--- src/rtl/mem_wb_stage.sv ---
// MEM->WB pipeline register: CH register-file write channels with valid/ready flow control,
// flush, write-enable sanitising and a retire counter. Define MEM_WB_SKID_EN for the two-entry skid build.
module mem_wb_stage #(
    parameter int DATA_W = 32,
    parameter int ADDR_W = 5,
    parameter int CH     = 1
) (
    input  logic                 clk,
    input  logic                 rst,
    input  logic                 flush,
    input  logic                 in_valid,
    output logic                 in_ready,
    input  logic [CH*DATA_W-1:0] ans_i,
    input  logic [CH-1:0]        write_enable_i,
    input  logic [CH*ADDR_W-1:0] write_addr_i,
    output logic                 out_valid,
    input  logic                 out_ready,
    output logic [CH*DATA_W-1:0] ans_o,
    output logic [CH-1:0]        write_enable_o,
    output logic [CH*ADDR_W-1:0] write_addr_o,
    output logic [31:0]          retire_cnt
);

    // Drop writes to $zero and writes shadowed by a higher channel to the same register.
    function automatic logic [CH-1:0] sanitize_we(input logic [CH-1:0]        we,
                                                 input logic [CH*ADDR_W-1:0] addr);
        logic [CH-1:0] res;
        res = {CH{1'b0}};
        for (int k = 0; k < CH; k++) begin
            res[k] = we[k] && (addr[k*ADDR_W +: ADDR_W] != {ADDR_W{1'b0}});
            for (int j = k + 1; j < CH; j++) begin
                if (we[j] && (addr[j*ADDR_W +: ADDR_W] == addr[k*ADDR_W +: ADDR_W])) begin
                    res[k] = 1'b0;
                end
            end
        end
        return res;
    endfunction

    logic                 valid_q, valid_d;
    logic [CH*DATA_W-1:0] ans_q, ans_d;
    logic [CH*ADDR_W-1:0] addr_q, addr_d;
    logic [CH-1:0]        we_q, we_d;
    logic [31:0]          cnt_q, cnt_d;
    logic [CH-1:0]        load_we_s;
    logic                 in_ready_s;
    logic                 accept_s;
    logic                 fire_s;

    assign load_we_s = sanitize_we(write_enable_i, write_addr_i);
    assign accept_s  = in_valid & in_ready_s;
    assign fire_s    = valid_q & out_ready;

`ifdef MEM_WB_SKID_EN
    typedef enum logic [1:0] {
        S_EMPTY = 2'd0,
        S_ONE   = 2'd1,
        S_FULL  = 2'd2
    } state_t;

    state_t               state_q, state_d;
    logic                 in_ready_q, in_ready_d;
    logic [CH*DATA_W-1:0] skid_ans_q, skid_ans_d;
    logic [CH*ADDR_W-1:0] skid_addr_q, skid_addr_d;
    logic [CH-1:0]        skid_we_q, skid_we_d;

    assign in_ready_s = in_ready_q;

    // Skid buffer next state: main entry drives outputs, skid entry catches the beat that arrives during a stall.
    always_comb begin
        state_d     = state_q;
        ans_d       = ans_q;
        addr_d      = addr_q;
        we_d        = we_q;
        skid_ans_d  = skid_ans_q;
        skid_addr_d = skid_addr_q;
        skid_we_d   = skid_we_q;
        if (flush) begin
            state_d = S_EMPTY;
            we_d    = {CH{1'b0}};
        end else begin
            case (state_q)
                S_EMPTY: begin
                    if (accept_s) begin
                        ans_d   = ans_i;
                        addr_d  = write_addr_i;
                        we_d    = load_we_s;
                        state_d = S_ONE;
                    end else begin
                        state_d = S_EMPTY;
                    end
                end
                S_ONE: begin
                    if (accept_s && fire_s) begin
                        ans_d   = ans_i;
                        addr_d  = write_addr_i;
                        we_d    = load_we_s;
                    end else if (accept_s) begin
                        skid_ans_d  = ans_i;
                        skid_addr_d = write_addr_i;
                        skid_we_d   = load_we_s;
                        state_d     = S_FULL;
                    end else if (fire_s) begin
                        we_d    = {CH{1'b0}};
                        state_d = S_EMPTY;
                    end else begin
                        state_d = S_ONE;
                    end
                end
                S_FULL: begin
                    if (fire_s) begin
                        ans_d   = skid_ans_q;
                        addr_d  = skid_addr_q;
                        we_d    = skid_we_q;
                        state_d = S_ONE;
                    end else begin
                        state_d = S_FULL;
                    end
                end
                default: begin
                    we_d    = {CH{1'b0}};
                    state_d = S_EMPTY;
                end
            endcase
        end
        valid_d    = (state_d != S_EMPTY);
        in_ready_d = (state_d != S_FULL);
    end

    // Skid state and storage registers.
    always_ff @(posedge clk) begin
        if (rst) begin
            state_q     <= S_EMPTY;
            in_ready_q  <= 1'b1;
            skid_ans_q  <= {(CH*DATA_W){1'b0}};
            skid_addr_q <= {(CH*ADDR_W){1'b0}};
            skid_we_q   <= {CH{1'b0}};
        end else begin
            state_q     <= state_d;
            in_ready_q  <= in_ready_d;
            skid_ans_q  <= skid_ans_d;
            skid_addr_q <= skid_addr_d;
            skid_we_q   <= skid_we_d;
        end
    end
`else
    assign in_ready_s = ~valid_q | out_ready;

    // Single-entry next state; enables are cleared whenever the entry empties.
    always_comb begin
        valid_d = valid_q;
        ans_d   = ans_q;
        addr_d  = addr_q;
        we_d    = we_q;
        if (flush) begin
            valid_d = 1'b0;
            we_d    = {CH{1'b0}};
        end else if (accept_s) begin
            valid_d = 1'b1;
            ans_d   = ans_i;
            addr_d  = write_addr_i;
            we_d    = load_we_s;
        end else if (fire_s) begin
            valid_d = 1'b0;
            we_d    = {CH{1'b0}};
        end else begin
            valid_d = valid_q;
        end
    end
`endif

    // Retire counter counts every fire, including one coinciding with flush.
    always_comb begin
        if (fire_s) begin
            cnt_d = cnt_q + 32'd1;
        end else begin
            cnt_d = cnt_q;
        end
    end

    // Output register and counter.
    always_ff @(posedge clk) begin
        if (rst) begin
            valid_q <= 1'b0;
            ans_q   <= {(CH*DATA_W){1'b0}};
            addr_q  <= {(CH*ADDR_W){1'b0}};
            we_q    <= {CH{1'b0}};
            cnt_q   <= 32'd0;
        end else begin
            valid_q <= valid_d;
            ans_q   <= ans_d;
            addr_q  <= addr_d;
            we_q    <= we_d;
            cnt_q   <= cnt_d;
        end
    end

    assign in_ready       = in_ready_s;
    assign out_valid      = valid_q;
    assign ans_o          = ans_q;
    assign write_addr_o   = addr_q;
    assign write_enable_o = we_q;
    assign retire_cnt     = cnt_q;

endmodule
--- config.mk ---
export PLATFORM = ihp-sg13g2
export DESIGN_NAME = mem_wb_stage
export DESIGN_NICKNAME = d
export VERILOG_FILES = /design/src/rtl/mem_wb_stage.sv
export SDC_FILE = /design/constraint.sdc
export NUM_CORES = 1
export LEC_CHECK = 0
export ABC_AREA = 0
export BUFFER_PORTS_ARGS = -buffer_cell sg13g2_buf_2
export CAP_MARGIN = 20
export CORE_ASPECT_RATIO = 1.4
export CORE_MARGIN = 30
export CORE_UTILIZATION = 30
export CTS_CLUSTER_SIZE = 4
export DETAILED_ROUTE_END_ITERATION = 10
export GPL_ROUTABILITY_DRIVEN = 0
export REMOVE_ABC_BUFFERS = 1
export SLEW_MARGIN = 20
export SYNTH_ARGS = -nofsm -noshare
export SYNTH_HDL_FRONTEND = slang
export SYNTH_SLANG_ARGS = --single-unit
--- constraint.sdc ---
create_clock -name clk -period 1.4 [get_ports clk]
set_input_delay 0 -clock clk [delete_from_list [all_inputs] [get_ports clk]]
set_output_delay 0 -clock clk [all_outputs]
set_load 0.02 [all_outputs]
# Word-level counts from Yosys, hierarchy flattened
# Cells that the tools add are included.
[totals] elab_cells=19 output_inout_bits=72 ff_bits=71 in_bits=43
[classes] n_mux=3 addsub=1 n_bitwise=5 reduce_logical=5
[op_table] operator="$add 32x1->32 const B" n=1
[op_table] operator="$reduce_bool 5->1" n=1
[op_table] operator="$mux 1" n=3
[op_table] operator="$and 1x1->1" n=2
[op_table] operator="$not 1->1" n=2
[op_table] operator="$reduce_and 2->1" n=1
[op_table] operator="$reduce_bool 2->1" n=1
[op_table] operator="$reduce_or 2->1" n=1
[op_table] operator="$logic_and 1x1->1" n=1
[op_table] operator="$or 1x1->1" n=1

# Depth between registers and ports, before layout
# Gate-level depths: netlist of run 1.
[logic_depth] depth_word=4 depth_mapped=7 depth_no_buf=5

# Worst setup path after synthesis of run 1
# OpenSTA, ideal clock, no wires.
[synth_path] path_kind="register -> register" from="register cnt_q[0], in the netlist retire_cnt[0]" to="register cnt_q[30], in the netlist retire_cnt[30]" path_slack_ns=0.100 setup_time_ns=0.122 t_required_ns=1.278 period_less_slack_ns=1.300 path_stages_with_launch=7 arrival_time_ns=1.178 path_cell_list="dfrbpq_1 > nand4_1 > buf_4 > or4_2 > buf_8 > nor4_2 > mux2_1"
[synth_between] elab_chain_len=1
[synth_lines] item="start, declared" line="44" source="logic [31:0] cnt_q, cnt_d;"
[synth_lines] item="start signal, assigned" line="194" source="cnt_q <= cnt_d;"
[synth_lines] item="$add 32x1->32" line="175" source="cnt_d = cnt_q + 32'd1;"
# No other way between the ends.
# A chain may end at the register's enable or synchronous reset.

# Worst setup path in the final report of run 1
[layout_path] from="register cnt_q[5], in the netlist retire_cnt[5]" to="register cnt_q[21], in the netlist retire_cnt[21]"
# The elaborated chain is that of the path after synthesis.

==> results.rst, run 1 <==
.. list-table::
   :header-rows: 1

   * - Metric
     - Value
   * - Area leader, netlist
     - sg13g2_dfrbpq_1
   * - Share of power burned in combinational logic
     - 0.059
   * - Number of vias in the routed layout
     - 3,380
   * - Worst max-slew margin expressed relative to the limit
     - 0.904
   * - TritonCTS buffer count
     - 17
   * - Area contributors post-synth
     - sg13g2_dfrbpq_1, sg13g2_nand2_1, sg13g2_a21oi_1
   * - Synth Register Bits
     - roughly 70
   * - Area share of the largest cell type after synthesis
     - 0.550
   * - Remaining global-route overflow
     - 0
   * - Pins over their fanout limit
     - 1
   * - Row cnt
     - 45
   * - Routed length per instance
     - 26.0 um
   * - Starting density of the core
     - 0.304
   * - Die height
     - between 200 and 250 um
   * - Total wire length
     - 16,900 um
   * - Remaining antenna violation count
     - 0
   * - Post-detail-place hpwl
     - between 10,000 and 15,000 um
   * - Hold slack
     - ~0.24 ns
   * - Setup-failing EPs final
     - 0
   * - Clk Latency, worst-skew pair
     - around 0.30 ns
   * - Final Max Tran Viols
     - 0
   * - Final worst path period share
     - 0.944
   * - Largest net degree at the start of global routing
     - 17
   * - Portion of the post-synthesis area used by sequential elements
     - 0.550
   * - Vias in the first global route
     - approximately 3,400
   * - Number of nets at the end of the flow
     - 687
   * - Failing checks
     - fanout limit
   * - Upper clock frequency limit
     - 757 MHz
   * - Sequential fraction of design power
     - 0.505
   * - Detailed router's first-iteration violation count
     - 101
   * - Avg Synthesized Cell Area
     - roughly 17 sq um
   * - Syn-to-layout area delta
     - 51.4%
   * - Combinational family with the most area after synthesis
     - simple AND/OR/NAND/NOR gates
   * - Warning count from the yosys run
     - 1
   * - Largest fanout on the critical path
     - 8
   * - Area of the core region
     - roughly 0.021 sq mm
   * - Initial antenna violation count
     - 0
   * - Largest buffer count on any clock path
     - 2
   * - Internal Power
     - 0.00470 W
   * - Area share of and/or/nand/nor cells after synthesis
     - 0.265
   * - Req. time, crit path
     - between 1.5 and 2 ns
   * - Inserted Diodes
     - 0
   * - Overall power of the completed layout
     - around 0.0056 W
   * - DR pass1 iterations
     - 4
   * - Highest ir drop seen on vdd
     - just under 0.01 V
   * - Die width
     - 183 um
   * - Layout fillers
     - 1,216
   * - Most instantiated flip-flop cell in the synthesis netlist
     - sg13g2_dfrbpq_1
   * - Clock network power share
     - 0.436
   * - Layout cell share with drive strength beyond 1
     - 0.223
   * - Clock tree from TritonCTS
     - built
   * - Switching component of the power
     - 0.000897 W
   * - Compound-cell area share of the yosys netlist
     - 0.0746
   * - Number of library cell types mapped by synthesis
     - 29
   * - Sort of element at the end of the critical path
     - flop
   * - End-of-flow core utilization
     - 0.460
   * - Post-detailed-placement cell area
     - 0.00803 sq mm
   * - Leakage dissipation
     - around 770 nW
   * - Final design instance area without fill
     - 0.00957 sq mm
   * - Startpoint kind of the worst setup timing path
     - flop
   * - Switching portion of total power
     - 0.160
   * - Post-synthesis instance total
     - 371
   * - Die area
     - ~0.042 sq mm
   * - Pwr dens
     - between 500 and 600 mW/mm^2
   * - RSZ-0062 raised after global routing
     - no
   * - CTS Root Cell
     - sg13g2_buf_8
   * - Final critical-path required period
     - 1.32 ns
   * - I/O pin count
     - 115
   * - Combined area of all synthesized cells
     - ~0.0063 sq mm
   * - Arrival time at the worst endpoint
     - 1.50 ns
   * - Run status
     - finished, violations left
   * - Xor/xnor cell area share of the yosys netlist
     - 0.0276
   * - Tapcells
     - 0
   * - Register-to-register path setup slack
     - 0.08 ns
   * - Global-route wire length before repair
     - ~25,000 um
   * - Final hold violation count
     - 0
   * - Worst-path clk slew
     - ~0.030 ns
   * - Slew at the pin closest to its max-slew limit
     - approximately 0.24 ns
   * - Number of vias per cell after detailed routing
     - 5.19
   * - H-tree level count
     - 4
   * - Reported max-cap violation count
     - 0
   * - Start-to-end type of the worst setup path
     - flop to flop
   * - Remaining routing DRC violations
     - 0
   * - Fin Clk Skew
     - between 0.005 and 0.006 ns
   * - Total track usage
     - 0.0547
   * - I/O Buffers
     - 114
   * - Count of clock tree sinks
     - 71
   * - Class of the tightest hold or removal check
     - primary input to flop
   * - Mux contribution to synthesized area
     - 0.0402
per-stage QoR:
stage	worst slack (ns)	setup TNS (ns)	instances
6_report	0.0786	0	651
5_1_grt	0.00117	0	651
4_1_cts	0.00732	0	650
3_5_place_dp	0.0246	0	580
3_3_place_gp	0.101	0	580
2_1_floorplan	-0.408	-15.60	419
state kept, by name (all words and copies together) (netlist names):
register / flops
retire_cnt: 32
ans_o: 32
write_enable_o: 1
out_valid: 1
write_addr_o: 5
kinds of logic after synthesis:
group	Yosys count
simple gates	190
xor+xnor	12
flops	71
buf+inv	31
mux	14
compound gates	52
other cells	1
per-layer routing:
metal,wire length (um),up-vias,share of wire,global-route usage
Metal1,-,1806,-,-
Metal2,9620,1503,0.57,0.145
Metal3,6880,71,0.41,0.0792
Metal4,429,0,0.025,0.00228
Metal5,0,-,0,0
final timing paths:
kind	start	to	depth (start not counted)
setup / recovery	retire_cnt[5]$_SDFFE_PP0P_	retire_cnt[21]$_SDFFE_PP0P_	5
hold / removal	rst	retire_cnt[15]$_SDFFE_PP0P_	3
hold reg to reg	ans_o[4]$_SDFFE_PP0P_	ans_o[4]$_SDFFE_PP0P_	2
setup reg to reg	retire_cnt[5]$_SDFFE_PP0P_	retire_cnt[21]$_SDFFE_PP0P_	5
critical path, cell delays in order (launching register included):
cell and delay, ns:
sg13g2_dfrbpq_1 0.22, sg13g2_nand4_1 0.17, sg13g2_or4_2 0.34, sg13g2_buf_4 0.13, sg13g2_nor3_1 0.15, sg13g2_mux2_1 0.19
cell usage after synthesis, types with 4 or more instances:
library cell	instances
sg13g2_dfrbpq_1	71
sg13g2_buf_4	4
sg13g2_o21ai_1	7
sg13g2_nand4_1	13
sg13g2_nand2_1	85
sg13g2_inv_1	9
sg13g2_a21oi_1	45
sg13g2_nor4_2	4
sg13g2_and4_1	4
sg13g2_xor2_1	4
sg13g2_mux2_1	14
sg13g2_buf_2	4
sg13g2_nand3_1	10
sg13g2_or3_1	4
sg13g2_nor2_1	31
sg13g2_xnor2_1	8
sg13g2_buf_1	13
sg13g2_nor3_1	9
sg13g2_nor4_1	8
sg13g2_nor2b_1	13
repair_timing:
item	4_1_cts	5_1_grt
setup buffers	0	1
resized for setup	0	3
endpoints found under the hold margin	42	0
hold buffers	44	0
endpoints found under the setup margin	0	26
final cells by class:
class	instances	area (sq um)	area share
flip-flops and latches	71	3480	0.363
inverters	9	49.0	0.00512
repair buffers	206	2160	0.225
tie cells	71	515	0.0538
clock buffers	17	749	0.0783
clock inverters	9	49.0	0.00512
multi-input cells	268	2570	0.269
power groups by stage:
stage | sequential [W] | combinational [W] | clock (W)
2_1_floorplan | 0.00287 | 0.0000733 | 0
3_3_place_gp | 0.00285 | 0.000242 | 0
3_5_place_dp | 0.00285 | 0.000247 | 0
4_1_cts | 0.00282 | 0.000322 | 0.00250
5_1_grt | 0.00283 | 0.000360 | 0.00259
6_report | 0.00282 | 0.000330 | 0.00244
cell usage in the layout (no fill, tap or decap), types with 4 or more instances in the layout:
cell                  instances
sg13g2_xnor2_1                8
sg13g2_buf_1                 41
sg13g2_and4_1                 4
sg13g2_nor3_1                 9
sg13g2_buf_4                  5
sg13g2_nor4_1                 8
sg13g2_mux2_1                14
sg13g2_inv_1                 18
sg13g2_nand2_1               85
sg13g2_buf_16                16
sg13g2_nor2b_1               13
sg13g2_xor2_1                 4
sg13g2_o21ai_1                7
sg13g2_buf_2                115
sg13g2_a21oi_1               45
sg13g2_or3_1                  4
sg13g2_dlygate4sd3_1         44
sg13g2_nand3_1               10
sg13g2_nor2_1                31
sg13g2_dfrbpq_1              71
sg13g2_nor4_2                 4
sg13g2_tiehi                 71
sg13g2_nand4_1               13
No activity file was read; power rests on OpenSTA's default activity.
==> inputs of run 2 (changes only) <==
--- a/config.mk
+++ b/config.mk
@@ -6,13 +6,13 @@
 export NUM_CORES = 1
 export LEC_CHECK = 0
 export ABC_AREA = 0
-export BUFFER_PORTS_ARGS = -buffer_cell sg13g2_buf_2
 export CAP_MARGIN = 20
 export CORE_ASPECT_RATIO = 1.4
 export CORE_MARGIN = 30
 export CORE_UTILIZATION = 30
 export CTS_CLUSTER_SIZE = 4
 export DETAILED_ROUTE_END_ITERATION = 10
+export DONT_BUFFER_PORTS = 1
 export GPL_ROUTABILITY_DRIVEN = 0
 export REMOVE_ABC_BUFFERS = 1
 export SLEW_MARGIN = 20
==> run 2 against run 1 <==
The run still ends with fanout limit unresolved. Core utilization down 2.9 points. Global-route usage fell by 0.082 points. Hold slack worse by 0.20 ns. Total power decreased by 0.68%. Design area down 6.4%. First-iteration DRC count grew 78%.
==> results.rst, run 2 (same netlist as run 1, synthesis figures left out) <==
.. list-table::
   :header-rows: 1

   * - Metric
     - Value
   * - Detailed router's first-iteration violation count
     - 180
   * - Req. time, crit path
     - 1.57 ns
   * - Failing checks
     - fanout limit
   * - Die height
     - 232 um
   * - CTS Root Cell
     - sg13g2_buf_8
   * - Setup-failing EPs final
     - 0
   * - Category of cells accounting for the largest share of critical-path delay
     - buffers and inverters
   * - Total wire length
     - 17,200 um
   * - Total track usage
     - 0.0539
   * - H-tree level count
     - 4
   * - Die area
     - 0.0423 sq mm
   * - Final worst path period share
     - 0.949
   * - Clk Latency, worst-skew pair
     - 0.29 ns
   * - Sort of element at the end of the critical path
     - flop
   * - Pins over their fanout limit
     - 1
   * - Setup TNS after final layout
     - 0 ns
   * - Worst max-slew margin expressed relative to the limit
     - 0.909
   * - Worst setup startpoint
     - out_valid$_SDFFE_PP0P_
   * - Remaining routing DRC violations
     - 0
   * - Register-to-register path setup slack
     - 0.07 ns
   * - Layout cell share with drive strength beyond 1
     - 0.0596
   * - Reported max-cap violation count
     - 0
   * - Row cnt
     - 45
   * - Largest fanout on the critical path
     - 6
   * - I/O Buffers
     - 0
   * - Crit path buffers/inverters
     - 2
   * - Largest net degree at the start of global routing
     - 64
   * - Tapcells
     - 0
   * - Upper clock frequency limit
     - 753 MHz
   * - Startpoint kind of the worst setup timing path
     - flop
   * - Crit Reg-Reg Endpoint
     - retire_cnt[3]$_SDFFE_PP0P_
   * - Run status
     - finished, violations left
   * - I/O pin count
     - 115
   * - Routed length per instance
     - roughly 30 um
   * - Remaining antenna violation count
     - 0
   * - Number of vias in the routed layout
     - 3,279
   * - Final Max Tran Viols
     - 0
   * - Global-route wire length before repair
     - 25,000 um
   * - Delay contributed by the slowest stage of the critical path
     - 0.38 ns
   * - Number of vias per cell after detailed routing
     - approximately 5.8
   * - Number of instances on the worst hold path
     - 4
   * - Remaining global-route overflow
     - 0
   * - Final hold violation count
     - 0
   * - TritonCTS buffer count
     - 17
   * - Slew at the pin closest to its max-slew limit
     - 0.229 ns
   * - Area of the core region
     - around 0.021 sq mm
   * - Start-to-end type of the worst setup path
     - flop to flop
   * - Layout fillers
     - ~1,200
   * - Clock tree from TritonCTS
     - built
   * - Fin Clk Skew
     - slightly above 0.003 ns
   * - Die width
     - around 180 um
   * - Highest ir drop seen on vdd
     - 0.00730 V
   * - Starting density of the core
     - 0.304
   * - Count of clock tree sinks
     - 71
   * - Startpoint of the most critical hold path
     - out_ready
   * - Arrival time at the worst endpoint
     - ~1.5 ns
   * - Syn-to-layout area delta
     - 41.8%
   * - Class of the tightest hold or removal check
     - primary input to flop
   * - Overall power of the completed layout
     - 0.00556 W
   * - Hold slack
     - 0.0430 ns
   * - DR pass1 iterations
     - 4
   * - Inserted Diodes
     - 0
   * - RSZ-0062 raised after global routing
     - yes
   * - Depth of the most critical reg-to-reg path
     - 6
   * - Leakage dissipation
     - 807 nW
   * - Initial antenna violation count
     - 0
   * - Worst-path clk slew
     - 0.03 ns
   * - Vias in the first global route
     - 3,277
   * - Reg2Reg Launch Point
     - out_valid$_SDFFE_PP0P_
   * - Hold path endpoint
     - retire_cnt[5]$_SDFFE_PP0P_
   * - Library cell contributing the largest single delay on the critical path
     - sg13g2_dlygate4sd3_1
   * - Post-detail-place hpwl
     - 12,000 um
   * - Largest buffer count on any clock path
     - 2
   * - Pwr dens
     - 620 mW/mm^2
   * - Sequence of cells on the critical path
     - buf_2 -> and4_2 -> nand2_1 -> xor2_1 -> nor2_1 -> dlygate4sd3_1
   * - Top library cells by usage in the layout, fill and taps aside
     - sg13g2_nand2_1, sg13g2_dfrbpq_1, sg13g2_tiehi, sg13g2_dlygate4sd3_1, sg13g2_buf_1
   * - Number of nets at the end of the flow
     - 606
   * - Final critical-path required period
     - 1.33 ns
   * - Most frequent standard cell in the layout excluding fill and tap cells
     - sg13g2_nand2_1
==> run 2: cell types whose count changed in the layout (fill, tap and decap cells not counted) <==
cell / previous run / this run
sg13g2_buf_2: 115 / 6
sg13g2_dlygate4sd3_1: 44 / 63
sg13g2_buf_1: 41 / 52
sg13g2_buf_4: 5 / 1
sg13g2_buf_8: 2 / 4
==> run 2: per-layer routing <==
layer,vias up,global-route usage,wire (um)
Metal2,1529,0.136,9040
Metal5,-,0,0
Metal3,102,0.0805,7390
Metal4,0,0.00528,793
Metal1,1648,-,-
==> run 2: through the flow <==
stage          utilization  area [sq um]  worst slack (ns)  instances
2_1_floorplan            -          6620            -0.408        419
3_3_place_gp         0.339          7050            0.0681        471
3_5_place_dp         0.339          7050            0.0691        471
6_report             0.430          8960            0.0713        570
5_1_grt              0.430          8960           -0.0185        570
4_1_cts              0.426          8880           0.00267        560
==> run 2: worst min-delay path, stage by stage <==
cell            delay [ns]
sg13g2_and4_2         0.11
sg13g2_nand4_1        0.07
sg13g2_xor2_1         0.08
sg13g2_nor2_1         0.04
==> run 2: layout make-up <==
type                    count  area, sq um  area share
tie cells                  71          515      0.0575
multi-input cells         268         2570       0.287
clock buffers              17          749      0.0836
repair buffers            125         1550       0.173
clock inverters             9         49.0     0.00547
flip-flops and latches     71         3480       0.388
inverters                   9         49.0     0.00547
==> run 2: worst max path at each step <==
stage,end,depth (start not counted)
2_1_floorplan,ans_o[0]$_SDFFE_PP0P_,4
3_3_place_gp,retire_cnt[26]$_SDFFE_PP0P_,5
3_5_place_dp,retire_cnt[26]$_SDFFE_PP0P_,5
4_1_cts,retire_cnt[19]$_SDFFE_PP0P_,3
5_1_grt,retire_cnt[3]$_SDFFE_PP0P_,6
6_report,retire_cnt[3]$_SDFFE_PP0P_,6
==> run 2: what timing repair did <==
item	4_1_cts	5_1_grt
gates resized for setup	0	4
setup buffers	0	0
endpoints found under the setup margin	0	15
endpoints found under the hold margin	71	0
hold buffers	63	0
==> run 2: report_power, final <==
group	switching (W)	internal, W
Clock	0.000738	0.00173
Sequential	0.0000545	0.00281
Combinational	0.000111	0.000116
Total	0.000904	0.00465
